==> src/rtl/bpsk_tx_framer.sv <==
// Transmit sequencer for the BPSK modulator: frames a valid/ready byte stream as
// preamble + sync word + payload + tail, one bit per SPS clocks on mod_en/mod_in.
module bpsk_tx_framer #(
    parameter int          SPS           = 8,
    parameter int          PREAMBLE_BITS = 16,
    parameter logic [7:0]  SYNC_WORD     = 8'hD3,
    parameter int          TAIL_BITS     = 4
) (
    input  logic       clk,
    input  logic       rst,
    input  logic [7:0] s_data,
    input  logic       s_valid,
    input  logic       s_last,
    output logic       s_ready,
    output logic       mod_en,
    output logic       mod_in,
    output logic       busy,
    output logic       done,
    output logic       underrun,
    output logic [2:0] state_dbg
);

    // Stream handshake: a byte (s_data, s_last) transfers on a rising clk edge
    // where s_valid and s_ready are both 1; s_data/s_last are ignored otherwise.
    // s_valid may rise at any time, s_ready is only ever offered for one cycle.

    localparam int SYM_W    = $clog2(SPS);
    localparam int MAX_BITS = (PREAMBLE_BITS > 8)
                              ? ((PREAMBLE_BITS > TAIL_BITS) ? PREAMBLE_BITS : TAIL_BITS)
                              : ((TAIL_BITS > 8) ? TAIL_BITS : 8);
    localparam int BIT_W    = $clog2(MAX_BITS);

    localparam logic [SYM_W-1:0] SYM_LAST  = SYM_W'(SPS - 1);
    localparam logic [BIT_W-1:0] PRE_LAST  = BIT_W'(PREAMBLE_BITS - 1);
    localparam logic [BIT_W-1:0] BYTE_LAST = BIT_W'(7);
    localparam logic [BIT_W-1:0] TAIL_LAST = BIT_W'(TAIL_BITS - 1);

    typedef enum logic [2:0] {
        IDLE     = 3'd0,
        PREAMBLE = 3'd1,
        SYNC     = 3'd2,
        PAYLOAD  = 3'd3,
        TAIL     = 3'd4
    } state_t;

    state_t           state, state_n;
    logic [SYM_W-1:0] sym_cnt, sym_n;
    logic [BIT_W-1:0] bit_cnt, bit_n;
    logic [7:0]       shreg, shreg_n;
    logic             last_q, last_n;

    logic sym_end;
    logic fetch;
    logic s_ready_n, mod_en_n, mod_in_n, busy_n, done_n, underrun_n;

    assign sym_end   = (sym_cnt == SYM_LAST);
    assign state_dbg = state;

    always_comb begin
        state_n    = state;
        sym_n      = sym_end ? '0 : sym_cnt + SYM_W'(1);
        bit_n      = bit_cnt;
        shreg_n    = shreg;
        last_n     = last_q;
        underrun_n = 1'b0;
        fetch      = 1'b0;

        case (state)
            IDLE: begin
                sym_n = '0;
                bit_n = '0;
                if (s_valid) begin
                    state_n = PREAMBLE;
                end
            end
            PREAMBLE: begin
                if (sym_end) begin
                    if (bit_cnt == PRE_LAST) begin
                        state_n = SYNC;
                        bit_n   = '0;
                        shreg_n = SYNC_WORD;
                    end else begin
                        bit_n = bit_cnt + BIT_W'(1);
                    end
                end
            end
            SYNC: begin
                if (sym_end) begin
                    if (bit_cnt == BYTE_LAST) begin
                        fetch = 1'b1;
                    end else begin
                        bit_n   = bit_cnt + BIT_W'(1);
                        shreg_n = {shreg[6:0], 1'b0};
                    end
                end
            end
            PAYLOAD: begin
                if (sym_end) begin
                    if (bit_cnt == BYTE_LAST) begin
                        if (last_q) begin
                            state_n = TAIL;
                            bit_n   = '0;
                        end else begin
                            fetch = 1'b1;
                        end
                    end else begin
                        bit_n   = bit_cnt + BIT_W'(1);
                        shreg_n = {shreg[6:0], 1'b0};
                    end
                end
            end
            TAIL: begin
                if (sym_end) begin
                    if (bit_cnt == TAIL_LAST) begin
                        state_n = IDLE;
                        bit_n   = '0;
                    end else begin
                        bit_n = bit_cnt + BIT_W'(1);
                    end
                end
            end
            default: begin
                state_n = IDLE;
                sym_n   = '0;
                bit_n   = '0;
            end
        endcase

        // Byte boundary: either the next byte follows seamlessly or the frame is cut short.
        if (fetch) begin
            bit_n = '0;
            if (s_valid && s_ready) begin
                state_n = PAYLOAD;
                shreg_n = s_data;
                last_n  = s_last;
            end else begin
                state_n    = TAIL;
                underrun_n = 1'b1;
            end
        end
    end

    // Outputs are decoded from the next state so they come straight out of flops.
    always_comb begin
        mod_en_n = (state_n != IDLE);
        busy_n   = (state_n != IDLE);
        mod_in_n = 1'b0;
        case (state_n)
            PREAMBLE:      mod_in_n = ~bit_n[0];
            SYNC, PAYLOAD: mod_in_n = shreg_n[7];
            default:       mod_in_n = 1'b0;
        endcase
        s_ready_n = (sym_n == SYM_LAST) && (bit_n == BYTE_LAST) &&
                    ((state_n == SYNC) || ((state_n == PAYLOAD) && !last_n));
        done_n    = (state_n == TAIL) && (bit_n == TAIL_LAST) && (sym_n == SYM_LAST);
    end

    always_ff @(posedge clk) begin
        if (rst) begin
            state    <= IDLE;
            sym_cnt  <= '0;
            bit_cnt  <= '0;
            shreg    <= '0;
            last_q   <= 1'b0;
            s_ready  <= 1'b0;
            mod_en   <= 1'b0;
            mod_in   <= 1'b0;
            busy     <= 1'b0;
            done     <= 1'b0;
            underrun <= 1'b0;
        end else begin
            state    <= state_n;
            sym_cnt  <= sym_n;
            bit_cnt  <= bit_n;
            shreg    <= shreg_n;
            last_q   <= last_n;
            s_ready  <= s_ready_n;
            mod_en   <= mod_en_n;
            mod_in   <= mod_in_n;
            busy     <= busy_n;
            done     <= done_n;
            underrun <= underrun_n;
        end
    end

endmodule

==> config.mk <==
export PLATFORM = ihp-sg13g2
export DESIGN_NAME = bpsk_tx_framer
export DESIGN_NICKNAME = d
export VERILOG_FILES = /design/src/rtl/bpsk_tx_framer.sv
export SDC_FILE = /design/constraint.sdc
export NUM_CORES = 1
export LEC_CHECK = 0
export ABC_CLOCK_PERIOD_IN_PS = 1720
export BUFFER_PORTS_ARGS = -buffer_cell sg13g2_buf_4
export CORE_MARGIN = 20
export CORE_UTILIZATION = 53
export DETAILED_ROUTE_END_ITERATION = 7
export PLACE_DENSITY = 0.72
export SYNTH_ARGS = -nofsm -noshare
export SYNTH_HDL_FRONTEND = slang
export SYNTH_SLANG_ARGS = --single-unit
==> constraint.sdc <==
create_clock -name clk -period 1.72 [get_ports clk]
set_input_delay 0.086 -clock clk [delete_from_list [all_inputs] [get_ports clk]]
set_output_delay 0.086 -clock clk [all_outputs]
set_load 0.05 [all_outputs]
==> ihp-sg13g2_excerpts/config.mk <==
# Excerpt of ihp-sg13g2/config.mk
# A value set with ?= is a default, which the design's own settings replace.
export DONT_USE_CELLS += \
sg13g2_lgcp_1 \
sg13g2_sighold \
sg13g2_slgcp_1 \
sg13g2_dfrbp_2
export CORE_MARGIN ?= 17.5
export PLACE_DENSITY ?= 0.65
export MIN_ROUTING_LAYER    ?= Metal2
export MAX_ROUTING_LAYER    ?= Metal5
==> ihp-sg13g2_excerpts/tech.lef <==
# Excerpt of ihp-sg13g2/lef/sg13g2_tech.lef
LAYER Metal1
  TYPE ROUTING ;
  DIRECTION HORIZONTAL ;
  PITCH 0.42 ;
  WIDTH 0.16 ;
END Metal1
LAYER Metal2
  TYPE ROUTING ;
  DIRECTION VERTICAL ;
  PITCH 0.48 ;
  WIDTH 0.20 ;
END Metal2
LAYER Metal3
  TYPE ROUTING ;
  DIRECTION HORIZONTAL ;
  PITCH 0.42 ;
  WIDTH 0.20 ;
END Metal3
LAYER Metal4
  TYPE ROUTING ;
  DIRECTION VERTICAL ;
  PITCH 0.48 ;
  WIDTH 0.20 ;
END Metal4
LAYER Metal5
  TYPE ROUTING ;
  DIRECTION HORIZONTAL ;
  PITCH 0.42 ;
  WIDTH 0.20 ;
END Metal5
# Excerpt of ihp-sg13g2/lef/sg13g2_stdcell.lef
SITE CoreSite
  CLASS CORE ;
  SIZE 0.48 BY 3.78 ;
END CoreSite
==> ihp-sg13g2_excerpts/setRC.tcl <==
# Excerpt of ihp-sg13g2/setRC.tcl
# kohm/um and pF/um, for estimates until the routed wires are extracted.
set_layer_rc -layer Metal2 -resistance 2.53519E-03 -capacitance 1.69121E-04
set_layer_rc -layer Metal3 -resistance 1.54329E-03 -capacitance 1.82832E-04
set_layer_rc -layer Metal4 -resistance 6.31424E-04 -capacitance 1.66454E-04
set_layer_rc -layer Metal5 -resistance 6.84051E-04 -capacitance 8.57431E-05
set_wire_rc -signal -resistance 2.07259E-03 -capacitance 1.73072E-04
set_wire_rc -clock -resistance 2.48603E-03 -capacitance 1.44812E-04
==> ihp-sg13g2_excerpts/cells.lib <==
/* An excerpt, not the whole library; the values are those that the flow read. It holds, for a
   selection of cell families, the type with the most total area after synthesis of the first run.
   It also covers part of the worst setup path after synthesis of the first run. Delay tables are
   given for some arcs of that path. Where several tables fit an arc's edges, the slowest sets its
   delay; tables that set no delay on this path are left out. Other cells, attributes and tables are
   omitted. */
/* ihp-sg13g2/lib/sg13g2_stdcell_typ_1p20V_25C.lib */
library (sg13g2_stdcell_typ_1p20V_25C) {
  delay_model : table_lookup;
  capacitive_load_unit (1,pf);
  leakage_power_unit : "1pW";
  time_unit : "1ns";
  voltage_unit : "1V";
  input_threshold_pct_fall : 50;
  input_threshold_pct_rise : 50;
  nom_temperature : 25;
  nom_voltage : 1.2;
  output_threshold_pct_fall : 50;
  output_threshold_pct_rise : 50;
  slew_lower_threshold_pct_fall : 20;
  slew_lower_threshold_pct_rise : 20;
  slew_upper_threshold_pct_fall : 80;
  slew_upper_threshold_pct_rise : 80;
  operating_conditions (sg13g2_stdcell_typ_1p20V_25C) {
    process : 1;
    temperature : 25;
    voltage : 1.2;
  }
  lu_table_template (TIMING_DELAY_7x7ds1) {
    variable_1 : input_net_transition;
    variable_2 : total_output_net_capacitance;
  }
  cell (sg13g2_a221oi_1) {
    area : 14.5152;
    cell_leakage_power : 157.856;
    pin (Y) {
      direction : "output";
      function : "!((A1*A2)+(B1*B2)+C1)";
    }
    pin (A1) {
      direction : "input";
      capacitance : 0.00296655;
    }
    pin (A2) {
      direction : "input";
      capacitance : 0.00300247;
    }
    pin (B1) {
      direction : "input";
      capacitance : 0.00292453;
    }
    pin (B2) {
      direction : "input";
      capacitance : 0.00302059;
    }
    pin (C1) {
      direction : "input";
      capacitance : 0.0028559;
    }
  }
  cell (sg13g2_dfrbpq_1) {
    area : 48.9888;
    cell_leakage_power : 510.516;
    pin (Q) {
      direction : "output";
      function : "IQ";
      timing () {
        related_pin : "CLK";
        timing_sense : non_unate;
        timing_type : rising_edge;
        cell_rise (TIMING_DELAY_7x7ds1) {
          index_1 ("0.0186, 0.0966, 0.174, 0.3294, 0.6408, 1.263, 2.5074");
          index_2 ("0.001, 0.0234, 0.039, 0.0648, 0.108, 0.18, 0.3");
          values ( \
            "0.156312, 0.221556, 0.264872, 0.336742, 0.456284, 0.655461, 0.98727", \
            "0.193883, 0.259702, 0.303134, 0.374646, 0.494267, 0.693571, 1.02603", \
            "0.219552, 0.28525, 0.328671, 0.400172, 0.519756, 0.718981, 1.05283", \
            "0.258003, 0.323679, 0.367198, 0.438686, 0.558207, 0.75734, 1.0894", \
            "0.313349, 0.378983, 0.422406, 0.494019, 0.613563, 0.812697, 1.14462", \
            "0.389671, 0.455303, 0.498808, 0.570266, 0.689911, 0.889149, 1.22102", \
            "0.492522, 0.55849, 0.601935, 0.673454, 0.793027, 0.992345, 1.32417" \
          );
        }
      }
    }
    pin (CLK) {
      direction : "input";
      capacitance : 0.00276968;
    }
    pin (D) {
      direction : "input";
      capacitance : 0.00141962;
    }
    pin (RESET_B) {
      direction : "input";
      capacitance : 0.00508666;
    }
    ff (IQ,IQN) {
      clear : "RESET_B'";
      clocked_on : "CLK";
      next_state : "D";
    }
  }
  cell (sg13g2_mux2_1) {
    area : 18.144;
    pin (X) {
      direction : "output";
      function : "(!S*A0)+(S*A1)";
      timing () {
        related_pin : "S";
        timing_sense : negative_unate;
        timing_type : combinational;
        when : "(A0 * !A1)";
        cell_fall (TIMING_DELAY_7x7ds1) {
          index_1 ("0.0186, 0.0966, 0.174, 0.3294, 0.6408, 1.263, 2.5074");
          index_2 ("0.001, 0.0234, 0.039, 0.0648, 0.108, 0.18, 0.3");
          values ( \
            "0.138607, 0.204684, 0.240811, 0.299048, 0.395457, 0.555442, 0.821987", \
            "0.171992, 0.237997, 0.274246, 0.332492, 0.428918, 0.58914, 0.855724", \
            "0.193266, 0.259153, 0.295551, 0.353757, 0.450214, 0.610351, 0.876965", \
            "0.223782, 0.289763, 0.326061, 0.384371, 0.480781, 0.640974, 0.90745", \
            "0.268417, 0.334422, 0.370815, 0.429111, 0.525507, 0.685743, 0.952196", \
            "0.330238, 0.396961, 0.433315, 0.491585, 0.588106, 0.748273, 1.01484", \
            "0.412935, 0.481315, 0.517845, 0.576458, 0.672935, 0.833431, 1.0999" \
          );
        }
      }
    }
    pin (A0) {
      direction : "input";
      capacitance : 0.00278055;
    }
    pin (A1) {
      direction : "input";
      capacitance : 0.00288461;
    }
    pin (S) {
      direction : "input";
      capacitance : 0.00505031;
    }
  }
  cell (sg13g2_nor2_1) {
    area : 7.2576;
    cell_leakage_power : 82.9235;
    pin (Y) {
      direction : "output";
      function : "!(A+B)";
    }
    pin (A) {
      direction : "input";
      capacitance : 0.00304068;
    }
    pin (B) {
      direction : "input";
      capacitance : 0.00291906;
    }
  }
  cell (sg13g2_o21ai_1) {
    area : 9.072;
    cell_leakage_power : 126.64;
    pin (Y) {
      direction : "output";
      function : "!((A1+A2)*B1)";
    }
    pin (A1) {
      direction : "input";
      capacitance : 0.00337155;
    }
    pin (A2) {
      direction : "input";
      capacitance : 0.0033406;
    }
    pin (B1) {
      direction : "input";
      capacitance : 0.00320963;
    }
  }
}
# Word-level counts from Yosys, hierarchy flattened
# Index checks and enable logic that the tools add are counted.
[totals]
output_inout_bits = 9
ff_bits = 24
wordCells = 84
[classes]
n_eq_ne = 15
reduce_logical = 14
n_bitwise = 2
muxes = 41
addsub = 2
[ops]
columns = ["op", "n"]
rows = [
  ["$mux W8", 6],
  ["$mux W4", 10],
  ["$mux W3", 12],
  ["$pmux W4 S4", 1],
  ["$pmux W8 S2", 1],
  ["$pmux W3 S5", 1],
  ["$eq A3 B2 Y1 const B", 4],
  ["$eq A3 B3 Y1 const B", 4],
  ["$eq A4 B2 Y1 const B", 2],
  ["$eq A4 B3 Y1 const B", 2],
  ["$mux W1", 8],
  ["$eq A3 B1 Y1 const B", 2],
  ["$logic_and A1 B1 Y1", 6],
  ["$reduce_or A2 Y1", 3],
  ["$add A4 B1 Y4 const B", 1],
  ["$eq A4 B4 Y1 const B", 1],
  ["$pmux W1 S2", 2],
  ["$reduce_or A4 Y1", 1],
  ["$add A3 B1 Y3 const B", 1],
  ["$logic_not A3 Y1", 1],
  ["$reduce_bool A3 Y1", 1],
  ["$not A1 Y1", 2],
  ["$logic_not A1 Y1", 1],
  ["$logic_or A1 B1 Y1", 1],
]

# Logic depth before layout (Yosys ltp)
# Gate-level depths: netlist of the first run.
[logic_depth]
word_depth = 9
ltp_mapped = 7
ltp_nobuf = 5

# Least setup slack after synthesis of the first run
# Ideal clock, no wire load.
[synth_path]
path_kind = "register to register"
startpoint = "register state[1] (netlist: state_dbg[1])"
endpoint = "register s_ready"
t_arrival_ns = 1.166
setup_time_ns = 0.139
slack_ns = 0.415
synth_period_minus_slack_ns = 1.305
t_required_ns = 1.581
path_stages_with_launch = 6
cell_sequence = "dfrbpq_1 nand2b_1 a21oi_1 and3_1 mux2_1 a221oi_1"
[synth_via]
elab_chain_len = 9
word_cells_on_any_way = 30
cone_classes = "eq/ne: 8; mux: 15; reduce/logical: 7"
[synth_lines]
columns = ["element", "line", "text"]
rows = [
  ["start: declaration", "46", "state_t state, state_n;"],
  ["start signal: assignment", "172", "state <= state_n;"],
  ["$mux W3", "100", "if (last_q) begin"],
  ["$mux W3", "99", "if (bit_cnt == BYTE_LAST) begin"],
  ["$mux W3", "98", "if (sym_end) begin"],
  ["$pmux W3 S5", "68", "case (state)"],
  ["$mux W3", "130", "if (fetch) begin"],
  ["$eq A3 B2 Y1", "154", "((state_n == SYNC) || ((state_n == PAYLOAD) && !last_n));"],
  ["$logic_and A1 B1 Y1", "154", ""],
  ["$logic_or A1 B1 Y1", "154", ""],
  ["$logic_and A1 B1 Y1 (*)", "153", "s_ready_n = (sym_n == SYM_LAST) && (bit_n == BYTE_LAST) &&"],
  ["end signal: assignment", "177", "s_ready <= s_ready_n;"],
  ["end: declaration", "14", "output logic s_ready,"],
]
# Mark *: on every way between the ends. The rest lies on a longest branch, timed or not.
# A chain may end at the register's enable or synchronous reset.

# Worst setup path after layout of the first run
[layout_path]
startpoint = "register bit_cnt[2]"
endpoint = "register s_ready"
[layout_via]
elab_chain_len = 9
word_cells_on_any_way = 37
cone_classes = "add/sub: 1; eq/ne: 6; mux: 25; reduce/logical: 5"
[layout_lines]
columns = ["element", "line", "text"]
rows = [
  ["start: declaration", "48", "logic [BIT_W-1:0] bit_cnt, bit_n;"],
  ["start signal: assignment", "174", "bit_cnt <= bit_n;"],
  ["parallel branches: the longest is 8 deep, another holds $add A4 B1 Y4", "n/a", ""],
  ["$logic_and A1 B1 Y1 (*)", "153", ""],
]
# Mark *: on every way between the ends.

# Use of the excerpt's cells after synthesis of the first run
[synth_cells_by_type]
columns = ["cell_type", "n", "area_um2"]
rows = [
  ["dfrbpq_1", 24, 1175.7],
  ["nor2_1", 18, 130.6],
  ["o21ai_1", 14, 127.0],
  ["a221oi_1", 8, 116.1],
  ["mux2_1", 1, 18.1],
  ["types not in the excerpt (23)", 102, 954.4],
  ["all cells", 167, 2522.0],
]

# Worst setup path after synthesis of the first run, arc by arc
# Ideal clock, no wire load.
[synth_path_start]
path_kind = "register to register"
launch_clk_at_ns = 0.0000
[synth_arcs]
columns = ["cell_type", "arc", "edges", "input_slew_ns", "fanout", "load_cap_pF", "cell_delay_ns"]
rows = [
  ["dfrbpq_1", "CLK to Q", "rise to rise", 0.0000, 10, 0.0759, 0.3585],
  ["nand2b_1", "B to Y", "rise to fall", 0.3137, 1, 0.0028, 0.1044],
  ["a21oi_1", "B1 to Y", "fall to rise", 0.0656, 7, 0.0200, 0.1784],
  ["and3_1", "B to X", "rise to rise", 0.1925, 5, 0.0170, 0.2123],
  ["mux2_1", "S to X", "rise to fall", 0.0872, 2, 0.0054, 0.1810],
  ["a221oi_1", "A2 to Y", "fall to rise", 0.0424, 1, 0.0014, 0.1315],
]
[synth_path_end]
t_arrival_ns = 1.1662
t_required_ns = 1.5814
slack_ns = 0.4152

==> results of run 1 <==
## worst max-delay path, stage by stage (launching register included)
cell      delay (ns)
dfrbpq_1        0.27
nand3_1         0.22
nor3_2          0.22
and3_1          0.24
mux2_1          0.20
a221oi_1        0.15
## synthesized netlist by cell type
cell | n | share of area [%]
and4_1 | 4 | 2.3
buf_1 | 4 | 1.2
and3_1 | 4 | 2.0
xor2_1 | 2 | 1.2
nor3_2 | 1 | 0.65
a21oi_1 | 11 | 4.0
tiehi | 1 | 0.29
a221oi_1 | 8 | 4.6
nand4_1 | 4 | 1.7
nand2b_1 | 3 | 1.1
nor4_1 | 4 | 1.7
or2_1 | 4 | 1.4
nor2b_1 | 4 | 1.4
dfrbpq_1 | 24 | 47
buf_2 | 4 | 1.4
or2_2 | 1 | 0.43
nor3_1 | 10 | 3.6
inv_1 | 13 | 2.8
xnor2_1 | 3 | 1.7
mux2_1 | 1 | 0.72
or3_1 | 2 | 1.0
or3_2 | 1 | 0.58
a21o_1 | 1 | 0.50
nand3_1 | 7 | 2.5
o21ai_1 | 14 | 5.0
nand2_1 | 10 | 2.9
and2_1 | 4 | 1.4
nor2_1 | 18 | 5.2
## metal layers
| metal | track usage, % | vias to the layer above | part of all wire [%] |
|---|---|---|---|
| Metal1 | - | 680 | - |
| Metal3 | 9.786 | 67 | 45 |
| Metal2 | 14.40 | 592 | 48 |
| Metal5 | 0 | - | 0 |
| Metal4 | 0.1207 | 0 | 7.2 |
## how the worst min path moves through the flow
stage                         start       end  slack (ns)  cells after the start
after floorplan           s_data[0]  shreg[0]        0.20                      2
after global routing      s_data[5]  shreg[5]        0.04                      3
after detailed placement        rst      busy        0.23                      2
after CTS                       rst      busy       0.008                      2
after global placement          rst      busy        0.24                      2
final                     s_data[7]  shreg[7]        0.06                      3
## repair_timing
| item | CTS | global route |
|---|---|---|
| endpoints found under the hold margin | 0 | 2 |
| setup buffers | 0 | 0 |
| gates resized for setup | 0 | 0 |
| hold buffers | 0 | 1 |
## cell type report
cell class	count	area share (%)
flip-flops and latches	24	38.94
inverters	13	2.344
clock buffers	5	1.502
tie cells	24	5.769
repair buffers	27	11.60
multi-input cells	121	39.84
## where the power goes
part,switching (mW),internal [mW]
logic,0.0357,0.0255
registers,0.00418,0.754
clock network,0.108,0.0582
total,0.148,0.838
## flip-flops by register name, summed over array words and instances, names as in the netlist
name and count:
s_ready 1, sym_cnt 3, done 1, state_dbg 3, mod_in 1, underrun 1
bit_cnt 4, last_q 1, shreg 8, busy 1
## kinds of logic after synthesis
logic type,count (synthesis),share of synthesized area [%]
buffers and inverters,21,5.396
xor gates and xnor gates,5,2.878
AOI/OAI and AO/OA,34,14.10
other,1,0.2878
DFF,24,46.62
and+or+nand+nor,81,30.00
muxes,1,0.7194
## cells in the final DEF (no fill, tap or decap), types with 5 or more instances in the layout
cell type / instances
nand3_1: 7
nor3_1: 10
buf_4: 20
nor2_1: 18
buf_1: 6
buf_2: 5
a221oi_1: 8
o21ai_1: 14
a21oi_1: 11
inv_1: 13
dfrbpq_1: 24
nand2_1: 10
tiehi: 24
## metrics by stage
step	setup WS, ns	utilization (%)
finish	0.2803	68.45
global route	0.1795	68.45
CTS	0.3006	68.08
detailed placement	0.3414	67.05
global placement	0.4123	67.05
floorplan	0.4152	-
==> impl_metrics.yaml, run 1 <==
layout:
  syn_to_final_growth_pct: 19.71
  multi_input_area_um2: 1203
  design_area_um2: 3019
  drive_above_1_share_pct: 13.08
  final_nets: 228
  nFillCells: 220
  instances_no_fill: 214
  n_antenna_cell: 0
  seqCellArea_um2: 1176
sta:
  hold-worst-slack_ns: 0.06243
  timing.setup.tns_ns: 0
  relSlewSlack_pct: 87.56
  max_freq_mhz: 694.6
  period_needed_ns: 1.440
  fin_crit_sh_pct: 83.70
  skew_ns: 0.009598
  rsz0062_at_grt: "false"
  slew_viol_final: 0
  finalSetupViolations: 0
  hold_violations: 0
  tightest_slew_ns: 0.3120
  drv_fanout: 0
placed_design:
  io_buffers: 20
  placed_area_um2: 2957
  placed_cells: 208
  dp_hpwl_um: 3880
  place.gp.congestion: 0.5130
global_route:
  gr-total-overflow: 0
  grt_pass1_vias: 1359
  antenna_found_initial: 0
  grt_max_degree: 9
  grt_usage_pct: 5.933
  grt_pass1_wl_um: 7848
detailed_routing:
  first_pass_iters: 5
  avgViaCountPerCell: 6.257
  detail_route.drc_violations: 0
  first_iter_violations: 185
  vias: 1339
  wl_um: 4823
  wl_per_cell_um: 22.54
  wl_metal2_um: 2310
  routed-wl-metal3_um: 2163
  wl_metal4_um: 348
  postRouteAntennaNets: 0
clock_tree:
  cts_sinks: 24
  clk_pin_slew_worst_paths_ns: 0.07
  cts_tree: "built"
  htree_num_levels: 2
  cts_buffers: 5
  clockRootBuffer: "buf_2"
  insertion_delay_ns: 0.20
  clk_path_buf_depth: 2
floorplanning:
  rows: 17
  fp.dieW_um: 109.0
  n_tap_cell: 0
  die-area_um2: 11880
  io_pins: 21
  die_h_um: 109.0
  core_um2: 4411
  initial_core_util_pct: 57.18
worst_setup_path:
  rrSetupSlack_ns: 0.28
  crit_type: "register to register"
  required_ns: 1.77
  crit_path_start_kind: "register"
  reg2regPathDepth: 5
  rr_endpoint: "s_ready"
  r2r-start: "bit_cnt[2]"
  setup.worst_path.end: "s_ready"
  worstPathMaxFanout: 7
  arrival_ns: 1.49
  cp-startpoint: "bit_cnt[2]"
  cp-end-kind: "register"
status:
  status: "completed"
yosys:
  ys_types: 28
  synthCells: 167
  synth_area_um2: 2522
  yosysSeqAreaShare_pct: 46.62
  yosys_register_bits: 24
  synth_warnings: 1
  syn_area_per_cell_um2: 15.10
power_and_ir_drop:
  vdd_ir_drop_max_mv: 3.069
  p_leak_nw: 100.8
  total_power_uw: 985.7
  power.density_nw_per_um2: 326.5
hold_path:
  worst_hold_path_type: "input pin to register"
job:
  maxCapViolations: 0
No activity file was read; power rests on OpenSTA's default activity.
==> inputs of run 2 (changes only) <==
--- a/config.mk
+++ b/config.mk
@@ -5,7 +5,7 @@
 export SDC_FILE = /design/constraint.sdc
 export NUM_CORES = 1
 export LEC_CHECK = 0
-export ABC_CLOCK_PERIOD_IN_PS = 1720
+export ABC_CLOCK_PERIOD_IN_PS = 1400
 export BUFFER_PORTS_ARGS = -buffer_cell sg13g2_buf_4
 export CORE_MARGIN = 20
 export CORE_UTILIZATION = 53
==> constraint.sdc (replaced) <==
create_clock -name clk -period 1.4 [get_ports clk]
set_input_delay 0.07 -clock clk [delete_from_list [all_inputs] [get_ports clk]]
set_output_delay 0.07 -clock clk [all_outputs]
set_load 0.05 [all_outputs]
==> impl_metrics.yaml, run 2 (synthesis gave the netlist of run 1 again) <==
layout:
  syn_to_final_growth_pct: 21.15
  design_area_um2: 3055
  drive_above_1_share_pct: 12.79
  seqCellArea_um2: 1176
  nFillCells: 220
  largest_reg_flops: 8
  layout_common_cells: "dfrbpq_1 (24), tiehi (24), buf_4 (20)"
  final_util_pct: 69.27
  largest_register: "shreg"
  instances_no_fill: 219
  multi_input_area_um2: 1203
  reg.largest.list: "shreg x8, bit_cnt x4"
  n_antenna_cell: 0
  final_nets: 233
status:
  status: "completed"
worst_setup_path:
  cpLargestDelayFamily: "simple AND/OR/NAND/NOR gates"
  worstPathMaxFanout: 7
  crit_path_start_kind: "register"
  required_ns: 1.47
  reg2regPathDepth: 5
  crit_type: "register to register"
  worst-path-buf-inv: 0
  cp_cell_sequence: "nand3_1 -> nor3_2 -> and3_1 -> mux2_1 -> a221oi_1"
  rr_endpoint: "s_ready"
  cp_slowest_cell: "dfrbpq_1"
  arrival_ns: 1.35
  r2r-start: "bit_cnt[2]"
  cpPeakStageDelay_ns: 0.26
  rrSetupSlack_ns: 0.12
  cp-end-kind: "register"
hold_path:
  min-delay-start: "s_data[0]"
  min_path_cells: 3
  whs_endpoint: "shreg[0]"
  worst_hold_path_type: "input pin to register"
power_and_ir_drop:
  seqPwrFrac_pct: 77.0
  clkPwrFrac_pct: 16.8
  p_int_mw: 1.030
  p_switching_uw: 180.9
  power.density_nw_per_um2: 396.4
  vdd_ir_drop_max_mv: 2.175
  combPwrFrac_pct: 6.3
  p_leak_nw: 97.82
  total_power_mw: 1.211
  switching_share_pct: 14.94
clock_tree:
  clk_path_buf_depth: 2
  cts_resized: 0
  htree_num_levels: 2
  cts_buffers: 5
  cts_sinks: 24
  insertion_delay_ns: 0.20
  clockRootBuffer: "buf_2"
  clk_pin_slew_worst_paths_ns: 0.07
  cts_tree: "built"
floorplanning:
  die-area_um2: 11880
  fp.dieW_um: 109.0
  initial_core_util_pct: 57.18
  rows: 17
  die_h_um: 109.0
  io_pins: 21
  core_um2: 4411
  n_tap_cell: 0
placed_design:
  io_buffers: 20
  place.gp.congestion: 0.5107
  placed_area_um2: 2994
  dp_hpwl_um: 3861
  placed_cells: 213
detailed_routing:
  vias: 1309
  postRouteAntennaNets: 0
  first_iter_violations: 163
  first_pass_iters: 4
  avgViaCountPerCell: 5.977
  wl_um: 4791
  wl_per_cell_um: 21.88
  detail_route.drc_violations: 0
sta:
  fin_crit_sh_pct: 91.75
  tightest_slew_ns: 0.2339
  period_needed_ns: 1.284
  rsz0062_at_grt: "false"
  hold_violations: 0
  timing.setup.tns_ns: 0
  max_freq_mhz: 778.5
  drv_fanout: 0
  relSlewSlack_pct: 90.67
  slew_viol_final: 0
  finalSetupViolations: 0
  skew_ns: 0.01466
global_route:
  grt_pass1_vias: 1330
  grt_pass1_wl_um: 7992
  antenna_found_initial: 0
  grt_usage_pct: 5.985
  grt_max_degree: 9
  gr-total-overflow: 0
job:
  maxCapViolations: 0
## run 2: cell types whose count changed in the layout (fill, tap and decap cells not counted)
cell	previous run	this run
buf_1	6	11
## run 2: cell type report
class	instances	share of cell area [%]
multi-input combinational	121	39.37
sequential	24	38.48
timing repair buffer	32	12.65
tie	24	5.701
inverter	13	2.316
clock buffer	5	1.485
## run 2: metrics by stage
step | hold slack, ns | setup slack, ns
final | 0.04787 | 0.1155
after global placement | 0.2198 | 0.1558
after detailed placement | 0.2295 | 0.1374
after floorplan | 0.1850 | 0.09518
after CTS | 0.03257 | 0.1106
after global routing | 0.01682 | 0.005573
## run 2: power groups by stage
stage                     clock, mW  sequential [mW]  combinational [mW]
after floorplan                   0            0.956              0.0311
after global placement            0            0.949              0.0719
after detailed placement          0            0.949              0.0725
after CTS                     0.215            0.931              0.0744
after global routing          0.233            0.930              0.0836
final                         0.203            0.932              0.0758
## run 2: worst max path at each step
stage	start	end	slack, ns	depth (start not counted)
4_1_cts	bit_cnt[2]	s_ready	0.11	5
6_report	bit_cnt[2]	s_ready	0.12	5
5_1_grt	bit_cnt[2]	s_ready	0.006	5
3_5_place_dp	bit_cnt[0]	s_ready	0.14	5
3_3_place_gp	sym_cnt[0]	mod_in	0.16	5
2_1_floorplan	state_dbg[1]	s_ready	0.1	5
## run 2: timing repair
| action | CTS | global route |
|---|---|---|
| hold endpoints to repair | 1 | 0 |
| setup buffers | 0 | 0 |
| hold buffers | 1 | 0 |
## run 2: layer usage
metal | routed length [um] | global-route usage (%)
Metal3 | 2228 | 9.816
Metal2 | 2343 | 14.56
Metal4 | 213 | 0.1609
Metal5 | 6 | 0
## run 2: worst reg2reg max path, stage by stage, from the launching register on
cell	delay, ns
dfrbpq_1	0.26
nand3_1	0.19
nor3_2	0.12
and3_1	0.22
mux2_1	0.20
a221oi_1	0.15
